The PDK used here is IHP SG13G2 with a modified .lib file: the timing, capacitance and power values were changed, while the .lef, .gds and wire RC files are unchanged. All results below are for the modified .lib, and differ from what the original PDK gives.

## src/rtl/soc_wb_pkg.sv

```systemverilog
// Shared Wishbone widths and the arbiter state encoding for the memory subsystem.
// Latency: n/a (types and constants only).
// Backpressure: n/a.
package soc_wb_pkg;

    localparam int WB_ADR_W = 32;
    localparam int WB_DAT_W = 32;
    localparam int WB_SEL_W = 4;

    typedef enum logic [1:0] {
        IDLE = 2'd0,
        BUS0 = 2'd1,
        BUS1 = 2'd2
    } arb_state_t;

endpackage

```

## src/rtl/wb_timeout_ctr.sv

```systemverilog
// Counts consecutive stalled strobe cycles and raises a one-cycle timeout pulse (only built with WB_ARB_TIMEOUT_EN).
// Latency: pulse appears on the edge after the TIMEOUT_CYCLES-th stalled cycle.
// Backpressure: none; it only observes the slave handshake.
`ifdef WB_ARB_TIMEOUT_EN
module wb_timeout_ctr #(
    parameter int unsigned TIMEOUT_CYCLES = 16
) (
    input  logic clk_i,
    input  logic rst_i,
    input  logic busy_i,
    input  logic grant_i,
    input  logic stall_i,
    input  logic ack_i,
    output logic tmo_o
);
    logic [7:0] cnt;
    logic       grant_q;
    logic       clr;
    logic [7:0] cnt_base;

    // A new owner, an idle bus or an ack all restart the stall count from zero.
    always_comb begin
        clr      = !busy_i || ack_i || (grant_i != grant_q);
        cnt_base = clr ? 8'd0 : cnt;
    end

    // Stall counter; wraps to zero and fires the pulse when the limit is hit.
    always_ff @(posedge clk_i or posedge rst_i) begin
        if (rst_i) begin
            cnt     <= 8'd0;
            grant_q <= 1'b0;
            tmo_o   <= 1'b0;
        end else begin
            grant_q <= grant_i;
            tmo_o   <= 1'b0;
            if (stall_i) begin
                if (cnt_base == 8'(TIMEOUT_CYCLES - 1)) begin
                    cnt   <= 8'd0;
                    tmo_o <= 1'b1;
                end else begin
                    cnt <= cnt_base + 8'd1;
                end
            end else begin
                cnt <= cnt_base;
            end
        end
    end

endmodule
`endif

```

## src/rtl/wb_mem_arbiter.sv

```systemverilog
// Two-master Wishbone arbiter (m0 fetch, m1 data) onto one SRAM/ROM slave; optional slave timeout under WB_ARB_TIMEOUT_EN.
// Latency: one cycle from a request in IDLE to s_stb_o; handover between masters adds no idle cycle; data/ack are combinational.
// Backpressure: slave stalls by withholding ack; the losing master waits with cyc high until the owner drops cyc.
module wb_mem_arbiter
    import soc_wb_pkg::*;
#(
    parameter int unsigned TIMEOUT_CYCLES = 16
) (
    input  logic                clk_i,
    input  logic                rst_i,
    input  logic                m0_cyc_i,
    input  logic                m0_stb_i,
    input  logic                m0_we_i,
    input  logic [WB_ADR_W-1:0] m0_adr_i,
    input  logic [WB_SEL_W-1:0] m0_sel_i,
    input  logic [WB_DAT_W-1:0] m0_dat_i,
    output logic [WB_DAT_W-1:0] m0_dat_o,
    output logic                m0_ack_o,
    output logic                m0_err_o,
    input  logic                m1_cyc_i,
    input  logic                m1_stb_i,
    input  logic                m1_we_i,
    input  logic [WB_ADR_W-1:0] m1_adr_i,
    input  logic [WB_SEL_W-1:0] m1_sel_i,
    input  logic [WB_DAT_W-1:0] m1_dat_i,
    output logic [WB_DAT_W-1:0] m1_dat_o,
    output logic                m1_ack_o,
    output logic                m1_err_o,
    output logic                s_cyc_o,
    output logic                s_stb_o,
    output logic                s_we_o,
    output logic [WB_ADR_W-1:0] s_adr_o,
    output logic [WB_SEL_W-1:0] s_sel_o,
    output logic [WB_DAT_W-1:0] s_dat_o,
    input  logic [WB_DAT_W-1:0] s_dat_i,
    input  logic                s_ack_i
);
    arb_state_t state;
    logic       last_grant;
    logic       tmo;

    if (TIMEOUT_CYCLES < 2 || TIMEOUT_CYCLES > 255) begin : g_tmo_range
        $error("wb_mem_arbiter: TIMEOUT_CYCLES must be 2..255");
    end

    // Round-robin grant; ownership only moves when the owner releases cyc, and last_grant records who just left.
    always_ff @(posedge clk_i or posedge rst_i) begin
        if (rst_i) begin
            state      <= IDLE;
            last_grant <= 1'b1;
        end else begin
            case (state)
                IDLE: begin
                    if (m0_cyc_i && m1_cyc_i) state <= last_grant ? BUS0 : BUS1;
                    else if (m0_cyc_i)        state <= BUS0;
                    else if (m1_cyc_i)        state <= BUS1;
                end
                BUS0: begin
                    if (!m0_cyc_i) begin
                        last_grant <= 1'b0;
                        state      <= m1_cyc_i ? BUS1 : IDLE;
                    end
                end
                BUS1: begin
                    if (!m1_cyc_i) begin
                        last_grant <= 1'b1;
                        state      <= m0_cyc_i ? BUS0 : IDLE;
                    end
                end
                default: state <= IDLE;
            endcase
        end
    end

    // Steer the owning master onto the slave port; a timeout cycle suppresses the strobe.
    always_comb begin
        s_cyc_o = 1'b0;
        s_stb_o = 1'b0;
        s_we_o  = 1'b0;
        s_adr_o = '0;
        s_sel_o = '0;
        s_dat_o = '0;
        case (state)
            BUS0: begin
                s_cyc_o = m0_cyc_i;
                s_stb_o = m0_stb_i && !tmo;
                s_we_o  = m0_we_i;
                s_adr_o = m0_adr_i;
                s_sel_o = m0_sel_i;
                s_dat_o = m0_dat_i;
            end
            BUS1: begin
                s_cyc_o = m1_cyc_i;
                s_stb_o = m1_stb_i && !tmo;
                s_we_o  = m1_we_i;
                s_adr_o = m1_adr_i;
                s_sel_o = m1_sel_i;
                s_dat_o = m1_dat_i;
            end
            default: ;
        endcase
    end

    // Read data fans out to both masters; only the owner sees the ack, stray acks are dropped.
    assign m0_dat_o = s_dat_i;
    assign m1_dat_o = s_dat_i;
    assign m0_ack_o = (state == BUS0) && s_ack_i;
    assign m1_ack_o = (state == BUS1) && s_ack_i;

`ifdef WB_ARB_TIMEOUT_EN
    logic stall;
    assign stall = s_cyc_o && s_stb_o && !s_ack_i;

    wb_timeout_ctr #(
        .TIMEOUT_CYCLES(TIMEOUT_CYCLES)
    ) u_timeout_ctr (
        .clk_i  (clk_i),
        .rst_i  (rst_i),
        .busy_i (state != IDLE),
        .grant_i(state == BUS1),
        .stall_i(stall),
        .ack_i  (s_ack_i),
        .tmo_o  (tmo)
    );

    assign m0_err_o = tmo && (state == BUS0);
    assign m1_err_o = tmo && (state == BUS1);
`else
    assign tmo      = 1'b0;
    assign m0_err_o = 1'b0;
    assign m1_err_o = 1'b0;
`endif

endmodule

```

## config.mk

```make
export PLATFORM = ihp-sg13g2
export DESIGN_NAME = wb_mem_arbiter
export DESIGN_NICKNAME = d
export VERILOG_FILES = /design/src/rtl/soc_wb_pkg.sv /design/src/rtl/wb_timeout_ctr.sv /design/src/rtl/wb_mem_arbiter.sv
export SDC_FILE = /design/constraint.sdc
export NUM_CORES = 1
export LEC_CHECK = 0
export ABC_CLOCK_PERIOD_IN_PS = 2900
export BUFFER_PORTS_ARGS = -buffer_cell sg13g2_buf_2
export CORE_UTILIZATION = 31
export DETAILED_ROUTE_END_ITERATION = 6
export LIB_FILES = /design/modified/sg13g2_stdcell_typ_1p20V_25C.lib
export PLACE_DENSITY = 0.92
export SETUP_SLACK_MARGIN = 0.05
export SYNTH_ARGS = -nofsm -noshare
export SYNTH_HDL_FRONTEND = slang
export SYNTH_SLANG_ARGS = --single-unit
```

## constraint.sdc

```tcl
create_clock -name clk_i -period 2.9 [get_ports clk_i]
set_input_delay 0.435 -clock clk_i [delete_from_list [all_inputs] [get_ports clk_i]]
set_output_delay 0.435 -clock clk_i [all_outputs]
set_load 0.02 [all_outputs]
```

## ihp-sg13g2_excerpts/config.mk

```make
# Some lines of ihp-sg13g2/config.mk
# A value set with ?= is a default, which the design's own settings replace.
export DONT_USE_CELLS += \
sg13g2_lgcp_1 \
sg13g2_sighold \
sg13g2_slgcp_1 \
sg13g2_dfrbp_2
export MIN_ROUTING_LAYER    ?= Metal2
export MAX_ROUTING_LAYER    ?= Metal5
```

## ihp-sg13g2_excerpts/tech.lef

```lef
# Some lines of ihp-sg13g2/lef/sg13g2_tech.lef
LAYER Metal1
  TYPE ROUTING ;
  DIRECTION HORIZONTAL ;
  PITCH 0.42 ;
  WIDTH 0.16 ;
END Metal1
LAYER Metal2
  TYPE ROUTING ;
  DIRECTION VERTICAL ;
  PITCH 0.48 ;
  WIDTH 0.20 ;
END Metal2
LAYER Metal3
  TYPE ROUTING ;
  DIRECTION HORIZONTAL ;
  PITCH 0.42 ;
  WIDTH 0.20 ;
END Metal3
LAYER Metal4
  TYPE ROUTING ;
  DIRECTION VERTICAL ;
  PITCH 0.48 ;
  WIDTH 0.20 ;
END Metal4
LAYER Metal5
  TYPE ROUTING ;
  DIRECTION HORIZONTAL ;
  PITCH 0.42 ;
  WIDTH 0.20 ;
END Metal5
# Some lines of ihp-sg13g2/lef/sg13g2_stdcell.lef
SITE CoreSite
  CLASS CORE ;
  SIZE 0.48 BY 3.78 ;
END CoreSite
```

## ihp-sg13g2_excerpts/setRC.tcl

```tcl
# Some lines of ihp-sg13g2/setRC.tcl
# Resistance in kohm and capacitance in pF, per um of wire. Final timing uses extracted values instead.
set_layer_rc -layer Metal2 -resistance 2.53519E-03 -capacitance 1.69121E-04
set_layer_rc -layer Metal3 -resistance 1.54329E-03 -capacitance 1.82832E-04
set_layer_rc -layer Metal4 -resistance 6.31424E-04 -capacitance 1.66454E-04
set_layer_rc -layer Metal5 -resistance 6.84051E-04 -capacitance 8.57431E-05
set_wire_rc -signal -resistance 2.07259E-03 -capacitance 1.73072E-04
set_wire_rc -clock -resistance 2.48603E-03 -capacitance 1.44812E-04
```

## ihp-sg13g2_excerpts/modified/cells.lib

```liberty
/* modified .lib (not the original values) */
/* Excerpt of the modified library that the flow read. It holds, for a selection of cell families,
   the type with the most instances after synthesis (run 1). It also covers part of the worst setup
   path after synthesis (run 1). Delay tables are given for some arcs of that path, cut to the rows
   and columns near its slews and loads. Of an arc's conditions, only those that set its delay on
   the path are kept. Further tables are examples, with their first few index points only. Other
   cells, attributes and tables are omitted. */
/* /design/modified/sg13g2_stdcell_typ_1p20V_25C.lib (modified) */
library (sg13g2_stdcell_typ_1p20V_25C) {
  delay_model : table_lookup;
  capacitive_load_unit (1,pf);
  leakage_power_unit : "1pW";
  time_unit : "1ns";
  voltage_unit : "1V";
  nom_voltage : 1.2;
  power_lut_template (POWER_7x7ds1) {
    variable_1 : input_transition_time;
    variable_2 : total_output_net_capacitance;
  }
  lu_table_template (TIMING_DELAY_7x7ds1) {
    variable_1 : input_net_transition;
    variable_2 : total_output_net_capacitance;
  }
  cell (sg13g2_a22oi_1) {
    area : 10.8486;
    cell_leakage_power : 222.184;
    pin (Y) {
      direction : "output";
      function : "!((A1*A2)+(B1*B2))";
      max_capacitance : 0.3;
      timing () {
        related_pin : "B1";
        timing_sense : negative_unate;
        timing_type : combinational;
        when : "(A1 * !A2)";
        cell_fall (TIMING_DELAY_7x7ds1) {
          index_1 ("0.0186, 0.0966");
          index_2 ("0.001, 0.0234");
          values ( \
            "0.0463616, 0.156377", \
            "0.0767872, 0.200334" \
          );
        }
      }
      internal_power () {
        related_pin : "B2";
        rise_power (POWER_7x7ds1) {
          index_1 ("0.0186, 0.0966");
          index_2 ("0.001, 0.0234, 0.039");
          values ( \
            "0.00391559, 0.00428533, 0.00426748", \
            "0.00351489, 0.00394318, 0.0040346" \
          );
        }
      }
    }
    pin (A1) {
      direction : "input";
      capacitance : 0.00310361;
    }
    pin (A2) {
      direction : "input";
      capacitance : 0.00309569;
    }
    pin (B1) {
      direction : "input";
      capacitance : 0.00303787;
    }
    pin (B2) {
      direction : "input";
      capacitance : 0.00301539;
    }
  }
  cell (sg13g2_and2_1) {
    area : 9.072;
    cell_leakage_power : 233.937;
    pin (X) {
      direction : "output";
      function : "(A*B)";
      max_capacitance : 0.3;
      timing () {
        related_pin : "A";
        timing_sense : positive_unate;
        timing_type : combinational;
        cell_rise (TIMING_DELAY_7x7ds1) {
          index_1 ("0.0186, 0.0966");
          index_2 ("0.001, 0.0234");
          values ( \
            "0.0934795, 0.190466", \
            "0.138867, 0.237225" \
          );
        }
      }
    }
    pin (A) {
      direction : "input";
      capacitance : 0.00231373;
    }
    pin (B) {
      direction : "input";
      capacitance : 0.00230787;
    }
  }
  cell (sg13g2_buf_1) {
    area : 7.2576;
    cell_leakage_power : 144.515;
    pin (X) {
      direction : "output";
      function : "A";
      max_capacitance : 0.3;
      internal_power () {
        related_pin : "A";
        rise_power (POWER_7x7ds1) {
          index_1 ("0.0186, 0.0966");
          index_2 ("0.001, 0.0234, 0.039");
          values ( \
            "0.0068573, 0.0073493, 0.00733667", \
            "0.00653166, 0.00693493, 0.00702709" \
          );
        }
      }
    }
    pin (A) {
      direction : "input";
      capacitance : 0.00307821;
    }
  }
  cell (sg13g2_buf_16) {
    area : 45.36;
    pin (X) {
      direction : "output";
      function : "A";
      max_capacitance : 4.8;
      timing () {
        related_pin : "A";
        timing_sense : positive_unate;
        timing_type : combinational;
        cell_rise (TIMING_DELAY_7x7ds1) {
          index_1 ("0.0186, 0.0966, 0.174");
          index_2 ("0.001, 0.3744");
          values ( \
            "0.0632456, 0.146834", \
            "0.105779, 0.190717", \
            "0.133369, 0.220585" \
          );
        }
      }
    }
    pin (A) {
      direction : "input";
      capacitance : 0.0231879;
    }
  }
  cell (sg13g2_dfrbpq_1) {
    area : 48.9888;
    cell_leakage_power : 1082.29;
    pin (Q) {
      direction : "output";
      function : "IQ";
      max_capacitance : 0.3;
      timing () {
        related_pin : "CLK";
        timing_sense : non_unate;
        timing_type : rising_edge;
        cell_rise (TIMING_DELAY_7x7ds1) {
          index_1 ("0.0186, 0.0966");
          index_2 ("0.001, 0.0234, 0.039");
          values ( \
            "0.26573, 0.376645, 0.450282", \
            "0.329601, 0.441493, 0.515328" \
          );
        }
      }
    }
    pin (CLK) {
      direction : "input";
      capacitance : 0.0034898;
    }
    pin (D) {
      direction : "input";
      capacitance : 0.00178872;
    }
    pin (RESET_B) {
      direction : "input";
      capacitance : 0.00640919;
    }
    ff (IQ,IQN) {
      clear : "RESET_B'";
      clocked_on : "CLK";
      next_state : "D";
    }
  }
  cell (sg13g2_inv_1) {
    area : 5.4432;
    cell_leakage_power : 137.977;
    pin (Y) {
      direction : "output";
      function : "!(A)";
      max_capacitance : 0.3;
      timing () {
        related_pin : "A";
        timing_sense : negative_unate;
        timing_type : combinational;
        cell_rise (TIMING_DELAY_7x7ds1) {
          index_1 ("0.0186, 0.0966");
          index_2 ("0.001, 0.0234");
          values ( \
            "0.0329035, 0.135835", \
            "0.0637334, 0.203806" \
          );
        }
      }
      internal_power () {
        related_pin : "A";
        rise_power (POWER_7x7ds1) {
          index_1 ("0.0186, 0.0966");
          index_2 ("0.001, 0.0234");
          values ( \
            "0.00156392, 0.00201111", \
            "0.00156346, 0.00176218" \
          );
        }
      }
    }
    pin (A) {
      direction : "input";
      capacitance : 0.00398576;
    }
  }
  cell (sg13g2_nand2b_1) {
    area : 9.072;
    cell_leakage_power : 286.818;
    pin (Y) {
      direction : "output";
      function : "!(!A_N*B)";
      max_capacitance : 0.3;
      timing () {
        related_pin : "A_N";
        timing_sense : positive_unate;
        timing_type : combinational;
        cell_rise (TIMING_DELAY_7x7ds1) {
          index_1 ("0.0186, 0.0966");
          index_2 ("0.001, 0.0234, 0.039");
          values ( \
            "0.0994917, 0.224545, 0.30767", \
            "0.163193, 0.289336, 0.372819" \
          );
        }
      }
    }
    pin (A_N) {
      direction : "input";
      capacitance : 0.0027803;
    }
    pin (B) {
      direction : "input";
      capacitance : 0.00375146;
    }
  }
  cell (sg13g2_nor2b_2) {
    area : 12.7008;
    cell_leakage_power : 317.595;
    pin (Y) {
      direction : "output";
      function : "!(A+!B_N)";
      max_capacitance : 0.6;
      timing () {
        related_pin : "B_N";
        timing_sense : positive_unate;
        timing_type : combinational;
        cell_rise (TIMING_DELAY_7x7ds1) {
          index_1 ("0.0966, 0.174");
          index_2 ("0.001, 0.0468");
          values ( \
            "0.178374, 0.385754", \
            "0.217, 0.425594" \
          );
        }
      }
    }
    pin (A) {
      direction : "input";
      capacitance : 0.00538807;
    }
    pin (B_N) {
      direction : "input";
      capacitance : 0.00254645;
    }
  }
  cell (sg13g2_o21ai_1) {
    area : 9.072;
    cell_leakage_power : 186.161;
    pin (Y) {
      direction : "output";
      function : "!((A1+A2)*B1)";
      max_capacitance : 0.3;
      timing () {
        related_pin : "A1";
        timing_sense : negative_unate;
        timing_type : combinational;
        cell_rise (TIMING_DELAY_7x7ds1) {
          index_1 ("0.0186, 0.0966");
          index_2 ("0.001, 0.0234");
          values ( \
            "0.0681783, 0.2281", \
            "0.0972553, 0.261153" \
          );
        }
      }
    }
    pin (A1) {
      direction : "input";
      capacitance : 0.00316926;
    }
    pin (A2) {
      direction : "input";
      capacitance : 0.00314016;
    }
    pin (B1) {
      direction : "input";
      capacitance : 0.00301705;
    }
  }
  cell (sg13g2_or2_1) {
    area : 9.072;
    cell_leakage_power : 182.683;
    pin (X) {
      direction : "output";
      function : "(A+B)";
      max_capacitance : 0.3;
      timing () {
        related_pin : "A";
        timing_sense : positive_unate;
        timing_type : combinational;
        cell_rise (TIMING_DELAY_7x7ds1) {
          index_1 ("0.0186, 0.0966");
          index_2 ("0.001, 0.0234, 0.039");
          values ( \
            "0.0636944, 0.138245, 0.187325", \
            "0.105689, 0.180832, 0.229971" \
          );
        }
      }
    }
    pin (A) {
      direction : "input";
      capacitance : 0.00291312;
    }
    pin (B) {
      direction : "input";
      capacitance : 0.0027106;
    }
  }
  cell (sg13g2_tielo) {
    area : 7.2576;
    cell_leakage_power : 108.754;
    pin (L_LO) {
      direction : "output";
      function : "0";
    }
  }
}
```

# results with the modified .lib
### The excerpt's cells in the synthesized netlist (run 1)

Instances and area
* inv_1: number 75, area of all instances 408.2 µm²
* a22oi_1: number 72, area of all instances 781.1 µm²
* buf_1: number 66, area of all instances 479.0 µm²
* buf_16: number 7, area of all instances 317.5 µm²
* dfrbpq_1: number 3, area of all instances 147.0 µm²
* nor2b_2: number 2, area of all instances 25.4 µm²
* and2_1: number 2, area of all instances 18.1 µm²
* o21ai_1: number 2, area of all instances 18.1 µm²
* nand2b_1: number 1, area of all instances 9.1 µm²
* or2_1: number 1, area of all instances 9.1 µm²
* tielo: number 1, area of all instances 7.3 µm²
* types not in the excerpt (5): number 14, area of all instances 252.2 µm²
* all cells: number 246, area of all instances 2472.1 µm²

### Slew, load and delay along the worst setup path after synthesis (run 1)

No wires, ideal clock.

* kind: flip-flop to output port
* launch clock arrival: 0.0000 ns

Arc by arc
* dfrbpq_1: pins CLK->Q, edges rise->rise, slew at the input 0.0000 ns, load 0.0181 pF, cell delay 0.3350 ns, output arrival 0.3350 ns
* nor2b_2: pins B_N->Y, edges rise->rise, slew at the input 0.1408 ns, load 0.0118 pF, cell delay 0.2497 ns, output arrival 0.5847 ns
* buf_8: pins A->X, edges rise->rise, slew at the input 0.1222 ns, load 0.1714 pF, cell delay 0.1922 ns, output arrival 0.7769 ns
* buf_16: pins A->X, edges rise->rise, slew at the input 0.1109 ns, load 0.0318 pF, cell delay 0.1179 ns, output arrival 0.8948 ns
* a22oi_1: pins B1->Y, edges rise->fall, slew at the input 0.0296 ns, load 0.0039 pF, cell delay 0.0652 ns, output arrival 0.9600 ns
* inv_1: pins A->Y, edges fall->rise, slew at the input 0.0599 ns, load 0.0200 pF, cell delay 0.1532 ns, output arrival 1.1132 ns

* arrival time: 1.1132 ns
* data required time: 2.4650 ns
* path slack: 1.3518 ns

# results with the modified .lib
==> flow_summary.ini, run 1 <==
[yosys]
synthesis.area_sq_mm = 0.00247
syn_inst = 246
synth.distinct_cells = 16
synth-simple-area-share_pct = 3.74
synthMuxAreaShare_pct = 0
ys_area_sq_mm = 0.00247
synth_top_area_share_pct = 31.6
synthXorXnorAreaFrac_pct = 0
synth_comb_area_leader = buffers and inverters
ys_seq_area_share_pct = 5.94
synth_compound_area_share_pct = 32.7
synth_top_area_cell = a22oi_1
yosys-top-cells-area = a22oi_1 32%, buf_1 19%, inv_1 17%
yosysWarningCount = 1
synth_seq_cells = 3
syn_area_per_cell_sq_um = 10.1

[finish]
final_common_cell = buf_2
finish.utilization_pct = 47.6
stdcell_area_sq_mm = 0.00368
final_cell_mix = 219 x buf_2, 75 x inv_1, 72 x a22oi_1
fill_cells = 500
final_cells = 411
drive_gt1_share_pct = 54.5
nets = 589
diodes = 0
areaGrowthSynthToFinish_pct = 48.6

[setup_path]
r2r_end = state[0]
crit_fanout = 8
critical_path_class = reg -> out
cp-endpoint = s_adr_o[9]
cpPeakStageDelay_ns = 0.41
reg2reg_from = state[0]
reg2regPathDepth = 3
worstSetupEndpointType = output port
cp-start-kind = flip-flop
arrival_ns = 1.84
cpMaxStageDelayCell = dfrbpq_1
path_cells = nor2b_2 -> buf_1 -> buf_2 -> buf_1 -> a22oi_1 -> inv_1 -> buf_2
crit_start = state[0]
cp.required_ns = 2.47
reg2reg_slack_ns = 1.86

[power_and_ir_drop]
power_density_mw_per_mm2 = 240
total_power_w = 0.000881
p_leak_nw = 498
peakVddDrop_mv = 2.11

[floorplan]
die_h_microns = 124
tap_cells = 0
die_w_microns = 124
die-area_sq_mm = 0.0155
initial_core_util_pct = 32.1
std_cell_rows = 23
ios = 316
core_sq_mm = 0.00772

[timing]
grt_setup_unrepaired = no
fin_skew_ns = 0.00212
finalHoldViolations = 0
drv_fanout = 0
min_period_over_period_pct = 78.4
relSlewSlack_pct = 89.0
slew_violations = 0
finalSetupTns_ns = 0
tightest_slew_ns = 0.277
min_period_ns = 2.27
clock.fmax_mhz = 440
setup_viol_count_final = 0

[placed_design]
place_area_sq_mm = 0.00363
dp_hpwl_microns = 9760
gp_congestion = 0.607
port_buffers = 217
dp.cells = 407

[hold_path]
hold_class = in -> reg

[cts]
cts.clk_slew.worst_paths_ns = 0.03
cts_resized = 0
clock_latency_ns = 0.18
ctsHoldBuffers = 0
cts_max_path_buffers = 2
cts_setup_buffers = 0
root_buffer = buf_4
cts_inserted_buffers = 3
cts.sinks = 3
cts_tree = done
htreeDepth = 1

[drt]
viasPerCell = 4.90
wl_per_cell_microns = 26.2
first_pass_iters = 4
wl_microns = 10800
antenna_left = 0
drt_iter0_drc = 125
routed-via-count = 2012
drc_errors = 0

[global_routing]
grt_pass1_wl_microns = 15200
grt.total_usage_pct = 8.84
antenna_found_initial = 0
grt_max_degree = 9
grt_overflow = 0
first_global_vias = 1975

[job]
maxCapViolCount = 0

[outcome]
status = finished clean
-- routing by layer --
layer / GRT usage, % / routed length (microns) / up-vias
Metal2: 21.2 / 5160 / 892
Metal1: - / - / 1061
Metal3: 14.9 / 5320 / 59
Metal4: 0.122 / 290 / 0
Metal5: 0 / 0 / -
-- stage by stage --
step / hold WS [ns] / setup slack, ns
detailed placement: 0.549 / 0.815
CTS: 0.497 / 0.601
global route: 0.507 / 0.432
global placement: 0.546 / 0.894
floorplan: 0.512 / 1.35
finish: 0.498 / 0.627
-- sequential cells by signal (all words and copies together) (netlist names) --
register / flops
state: 2
last_grant: 1
-- cell families after synthesis --
| logic type | count (synthesis) |
|---|---|
| simple gates | 10 |
| other cells | 1 |
| buf+inv | 157 |
| flops | 3 |
| compound gates | 75 |
-- worst min path at each step --
stage / startpoint / end / slack, ns / cells after the start
2_1_floorplan: last_grant / last_grant / 0.51 / 2
3_3_place_gp: last_grant / last_grant / 0.55 / 2
3_5_place_dp: last_grant / last_grant / 0.55 / 2
4_1_cts: m0_cyc_i / state[0] / 0.50 / 2
5_1_grt: m0_cyc_i / state[0] / 0.51 / 2
6_report: m0_cyc_i / state[0] / 0.50 / 2
-- worst max-delay path, delay by kind of cell, from the launching register on --
family / cells / cell delay [ns]
AND/OR/NAND/NOR: 1 / 0.26
flip-flops: 1 / 0.41
AO/OA/AOI/OAI: 1 / 0.13
buffers and inverters: 5 / 0.85
-- area by class of cell --
| type | instances | area (sq um) | area share, % |
|---|---|---|---|
| tie | 2 | 14.5 | 0.395 |
| sequential | 3 | 147 | 4.00 |
| multi-input combinational | 85 | 904 | 24.6 |
| clock buffer | 4 | 52.6 | 1.43 |
| timing repair buffer | 242 | 2150 | 58.5 |
| inverter | 75 | 408 | 11.1 |
-- where the power goes --
group          switching (W)  internal [W]
registers         0.00000977      0.000118
clock network      0.0000169     0.0000529
logic               0.000372      0.000311
total               0.000399      0.000481
-- synth_stat cells (all sizes together) --
cell / count
or2: 1
nand2b: 1
buf: 82
dfrbpq: 3
inv: 75
and2: 2
a22oi: 72
a21oi: 1
tielo: 1
o21ai: 2
nor2: 2
nand2: 1
nor2b: 3
(Power assumes the default switching activity.)
==> inputs of run 2 (changes only) <==
--- a/config.mk
+++ b/config.mk
@@ -5,12 +5,13 @@
 export SDC_FILE = /design/constraint.sdc
 export NUM_CORES = 1
 export LEC_CHECK = 0
-export ABC_CLOCK_PERIOD_IN_PS = 2900
+export ABC_AREA = 1
+export ABC_CLOCK_PERIOD_IN_PS = 1900
 export BUFFER_PORTS_ARGS = -buffer_cell sg13g2_buf_2
-export CORE_UTILIZATION = 31
+export CORE_UTILIZATION = 27
 export DETAILED_ROUTE_END_ITERATION = 6
 export LIB_FILES = /design/modified/sg13g2_stdcell_typ_1p20V_25C.lib
-export PLACE_DENSITY = 0.92
+export PLACE_DENSITY = 0.82
 export SETUP_SLACK_MARGIN = 0.05
 export SYNTH_ARGS = -nofsm -noshare
 export SYNTH_HDL_FRONTEND = slang
==> constraint.sdc (replaced) <==
create_clock -name clk_i -period 1.9 [get_ports clk_i]
set_input_delay 0.285 -clock clk_i [delete_from_list [all_inputs] [get_ports clk_i]]
set_output_delay 0.285 -clock clk_i [all_outputs]
set_load 0.02 [all_outputs]
# results with the modified .lib
==> run 2 against run 1 <==
  * Clock-buffer cell count unchanged
  * Combinational power increased to 3.2 times the previous value
  * Sequential power increased by 91%
  * Cell count increased by 20%
  * Routed wire length increased by 3.2%
  * First-iteration DRC count decreased by 17%
  * Worst hold slack got worse by 0.11 ns
  * Critical path type unchanged
  * Critical endpoint is now s_dat_o[8]
==> flow_summary.ini, run 2 <==
[floorplan]
die_h_microns = 134
tap_cells = 0
die_w_microns = 134
ios = 316
initial_core_util_pct = 28.3
die-area_sq_mm = 0.0179
std_cell_rows = 25
core_sq_mm = 0.00930

[outcome]
status = finished clean

[setup_path]
cpMaxStageDelayCell = dfrbpq_2
worstSetupEndpointType = output port
cpPeakStageDelay_ns = 0.39
arrival_ns = 1.50
path_cells = inv_4 -> nor2_2 -> inv_8 -> buf_8 -> buf_2 -> o21ai_1 -> buf_2
cp.required_ns = 1.62
critPathTopFamily = buffers and inverters
critical_path_class = reg -> out
cp-start-kind = flip-flop
crit_fanout = 8
critPathMostFrequentCell = buf_2
critPathBufInv = 5

[timing]
tightest_slew_ns = 0.253
grt_setup_unrepaired = yes
finalHoldViolations = 0
drv_fanout = 0
finalSetupTns_ns = 0
clock.fmax_mhz = 560
fin_ws_ns = 0.115
fin_skew_ns = 0.00585
setup_viol_count_final = 0
min_period_ns = 1.79
min_period_over_period_pct = 94.0
slew_violations = 0
relSlewSlack_pct = 89.9

[cts]
cts_tree = done
cts_inserted_buffers = 3
clock_latency_ns = 0.18
cts.clk_slew.worst_paths_ns = 0.04
htreeDepth = 1
cts.sinks = 3
root_buffer = buf_4
cts_max_path_buffers = 2

[finish]
largestRegisters = state x2, last_grant x1
areaGrowthSynthToFinish_pct = 62.4
final_cell_mix = 235 x buf_2, 76 x inv_1, 74 x o21ai_1
nets = 672
diodes = 0
drive_gt1_share_pct = 51.6
final_common_cell = buf_2
final_cells = 494
regMostFlops = state
fill_cells = 625
finish.utilization_pct = 46.0
largest_reg_flops = 2

[yosys]
syn_area_per_cell_sq_um = 8.12
ys_seq_area_share_pct = 5.59
synthesis.area_sq_mm = 0.00263
ys.flop_type = dfrbpq_1
synth_top_area_cell = o21ai_1
ys_top_cells_by_count = 77 x inv_1, 76 x nand2_1, 74 x o21ai_1
synth.distinct_cells = 14
synth_seq_cells = 3
synth_most_common_cell = inv_1
synth_top_area_share_pct = 25.5
yosysWarningCount = 1
yosys-top-cells-area = o21ai_1 26%, nand2_1 21%, buf_1 18%
syn_inst = 324

[job]
maxCapViolCount = 0

[hold_path]
hold_class = in -> reg

[drt]
drc_errors = 0
viasPerCell = 4.64
wl_microns = 11100
first_pass_iters = 4
antenna_left = 0
wl_per_cell_microns = 22.5
routed-via-count = 2291
drt_iter0_drc = 104

[global_routing]
first_global_vias = 2256
grt.total_usage_pct = 7.62
antenna_found_initial = 0
grt_overflow = 0
grt_max_degree = 9
grt_pass1_wl_microns = 15500

[power_and_ir_drop]
p_leak_nw = 616
peakVddDrop_mv = 20.3
power_density_mw_per_mm2 = 587
total_power_w = 0.00251

[placed_design]
dp_hpwl_microns = 10000
pre_cts_ws_ns = 0.109
gp_congestion = 0.628
port_buffers = 217
dp.cells = 486
-- run 2: cell types whose count changed in the layout (fill, tap and decap cells not counted), moves of 2 or more --
cell	before	now
nand2_1	1	73
o21ai_1	2	74
a22oi_1	72	3
buf_1	24	5
buf_2	219	235
buf_4	3	8
nand2_2	0	3
and2_1	2	0
buf_8	0	2
dfrbpq_1	3	1
dfrbpq_2	0	2
nor2_1	2	4
nor2_2	0	2
nor2b_2	2	0
-- run 2: stage by stage --
| step | hold slack [ns] | instance area, sq um |
|---|---|---|
| after floorplan | 0.445 | 2640 |
| after global placement | 0.556 | 4100 |
| after detailed placement | 0.549 | 4100 |
| after CTS | 0.394 | 4200 |
| after global routing | 0.412 | 4270 |
| final | 0.391 | 4270 |
-- run 2: worst paths after layout --
check                          from          to  slack, ns  cells past startpoint
max in group asynchronous     rst_i  last_grant       1.33                      2
setup / recovery           state[0]  s_dat_o[8]       0.11                      7
setup reg to reg           state[0]  last_grant       0.51                      5
min in group asynchronous     rst_i    state[0]       0.53                      2
hold / removal             m0_cyc_i    state[0]       0.39                      3
hold reg to reg            state[1]    state[0]       0.60                      2
-- run 2: report_power, final --
part	internal [W]	switching [W]	total [W]
Sequential	0.000217	0.0000262	0.000244
Clock	0.0000809	0.0000295	0.000111
Combinational	0.000950	0.00121	0.00216
Total	0.00125	0.00126	0.00251
-- run 2: layout make-up --
cell class	instances	area, sq um	share of cell area [%]
clock buffer	4	52.6	1.23
multi-input combinational	160	1330	31.0
sequential	3	151	3.52
tie	2	14.5	0.340
inverter	79	450	10.5
timing repair buffer	246	2280	53.3
-- run 2: worst min-delay path, delay by kind of cell --
family,cells,cell delay [ns]
AND/OR/NAND/NOR,1,0.08
buffers and inverters,1,0.08
AO/OA/AOI/OAI,1,0.06
-- run 2: logic make-up (layout without fill, tap and decap cells) --
logic type             Yosys count  in the layout  share of synthesized area [%]
DFF                              3              3                           5.59
AOI/OAI and AO/OA               77             77                           26.8
other                            1              2                          0.276
and+or+nand+nor                 83             83                           23.1
buffers and inverters          160            329                           44.3
-- run 2: timing repair --
action / in CTS / in global routing
setup buffers: 4 / 1
pin swaps: 1 / 5
setup endpoints to repair: 69 / 66
gates resized for setup: 8 / 22
hold buffers: 0 / 0
-- run 2: routing by layer --
metal | vias up | routed length, microns | share of wire [%] | GRT usage [%]
Metal5 | - | 0 | 0 | 0
Metal1 | 1236 | - | - | -
Metal3 | 54 | 5250 | 47 | 12.8
Metal4 | 0 | 192 | 1.7 | 0.184
Metal2 | 1001 | 5670 | 51 | 18.1
==> inputs of run 3 (changes only) <==
--- a/config.mk
+++ b/config.mk
@@ -8,6 +8,7 @@
 export ABC_AREA = 1
 export ABC_CLOCK_PERIOD_IN_PS = 1900
 export BUFFER_PORTS_ARGS = -buffer_cell sg13g2_buf_2
+export CORE_MARGIN = 25
 export CORE_UTILIZATION = 27
 export DETAILED_ROUTE_END_ITERATION = 6
 export LIB_FILES = /design/modified/sg13g2_stdcell_typ_1p20V_25C.lib
# results with the modified .lib
==> run 3 against run 2 <==
  * Clock-buffer cell count did not move
  * Sequential power barely moved
  * Cell count rose by 0.81%
  * Flip-flop and latch count did not move
  * Critical path depth rose by 2
  * Sequential share of layout area barely moved
  * Global-route usage fell by 0.29 points
  * Worst setup slack improved by 0.015 ns
  * Combinational power barely moved
  * Critical path type unchanged
  * Highest routed layer is now Metal5
==> flow_summary.ini, run 3 (synthesis gave the netlist of run 2 again) <==
[outcome]
status = finished clean

[cts]
cts_max_path_buffers = 2
cts_inserted_buffers = 3
htreeDepth = 1
cts.clk_slew.worst_paths_ns = 0.03
clock_latency_ns = 0.18
root_buffer = buf_4
cts.sinks = 3
cts_tree = done

[finish]
finish.utilization_pct = 46.1
diodes = 0
regMostFlops = state
largestRegisters = state x2, last_grant x1
areaGrowthSynthToFinish_pct = 62.1
stdcell_area_sq_mm = 0.00426
final_cells = 498
drive_gt1_share_pct = 49.6
nets = 676
final_cell_mix = 231 x buf_2, 76 x inv_1, 75 x nand2_1
largest_reg_flops = 2
final_common_cell = buf_2

[drt]
wl_metal3_microns = 6200
drt_iter0_drc = 150
antenna_left = 0
wl_microns = 12900
wl_metal2_microns = 6450
viasPerCell = 4.63
first_pass_iters = 4
wl_per_cell_microns = 25.9
route.metal4.wl_microns = 239
drc_errors = 0
routed-via-count = 2305

[setup_path]
cpPeakStageDelay_ns = 0.38
critPathMostFrequentCell = buf_1
path_cells = inv_4 -> nor2_2 -> buf_8 -> inv_8 -> buf_1 -> buf_1 -> buf_1 -> o21ai_1 -> buf_2
critPathBufInv = 7
worstSetupEndpointType = output port
cp.required_ns = 1.62
critPathTopFamily = buffers and inverters
cpMaxStageDelayCell = dfrbpq_2
arrival_ns = 1.49
crit_fanout = 5
cp-start-kind = flip-flop
critical_path_class = reg -> out

[floorplan]
std_cell_rows = 25
ios = 316
die_w_microns = 149
die-area_sq_mm = 0.0221
tap_cells = 0
initial_core_util_pct = 28.4
die_h_microns = 149
core_sq_mm = 0.00925

[timing]
setup_viol_count_final = 0
drv_fanout = 0
fin_ws_ns = 0.130
min_period_ns = 1.77
min_period_over_period_pct = 93.2
slew_violations = 0
finalHoldViolations = 0
clock.fmax_mhz = 565
finalSetupTns_ns = 0
relSlewSlack_pct = 92.9
grt_setup_unrepaired = yes
tightest_slew_ns = 0.178
fin_skew_ns = 0.00123

[power_and_ir_drop]
peakVddDrop_mv = 20.0
power_density_mw_per_mm2 = 590
p_leak_nw = 621

[placed_design]
port_buffers = 217
gp_congestion = 0.637
pre_cts_ws_ns = 0.0603
place_area_sq_mm = 0.00410
dp.cells = 487
dp_hpwl_microns = 11800

[global_routing]
grt.total_usage_pct = 7.33
antenna_found_initial = 0
grt_overflow = 0
grt_max_degree = 9
grt_pass1_wl_microns = 17300
first_global_vias = 2238

[job]
maxCapViolCount = 0

[hold_path]
hold_class = in -> reg
run 3: layout make-up:
| cell class | instances | area (sq um) |
|---|---|---|
| multi-input combinational | 160 | 1320 |
| inverter | 79 | 450 |
| sequential | 3 | 151 |
| clock buffer | 4 | 52.6 |
| tie | 2 | 14.5 |
| fill | 595 | 4990 |
| timing repair buffer | 250 | 2280 |
run 3: power breakdown:
part | total, W | switching [W] | internal (W)
Clock | 0.000106 | 0.0000252 | 0.0000807
Sequential | 0.000242 | 0.0000248 | 0.000217
Combinational | 0.00217 | 0.00124 | 0.000924
Total | 0.00252 | 0.00129 | 0.00122
run 3: per-layer routing:
| layer | vias to the layer above | part of all wire (%) | track usage [%] |
|---|---|---|---|
| Metal1 | 1243 | - | - |
| Metal2 | 992 | 50 | 17.6 |
| Metal4 | 4 | 1.9 | 0.189 |
| Metal5 | - | 0.078 | 0 |
| Metal3 | 66 | 48 | 12.1 |
run 3: worst paths after layout:
check / from / endpoint / slack [ns] / depth (start not counted)
min reg2reg: last_grant / last_grant / 0.57 / 2
min: m0_cyc_i / state[0] / 0.38 / 3
max reg2reg: state[1] / state[0] / 0.48 / 7
max in group asynchronous: rst_i / state[0] / 1.33 / 2
min in group asynchronous: rst_i / state[1] / 0.53 / 2
max: state[0] / s_adr_o[23] / 0.13 / 9
run 3: stage by stage:
stage	hold slack [ns]	power [W]
floorplan	0.445	0.00156
global placement	0.553	0.00226
detailed placement	0.545	0.00229
CTS	0.380	0.00247
global route	0.400	0.00269
finish	0.381	0.00252
run 3: worst reg2reg max path, stage by stage (launching register included):
cell and delay [ns]:
dfrbpq_2 0.37, inv_2 0.09, nor2_2 0.12, buf_4 0.17
buf_1 0.17, a22oi_1 0.13, o21ai_1 0.08, o21ai_1 0.08
run 3: repair_timing:
action | 4_1_cts | 5_1_grt
gates resized for setup | 12 | 8
setup buffers | 6 | 1
setup endpoints to repair | 69 | 70
hold buffers | 0 | 0
pin swaps | 1 | 2
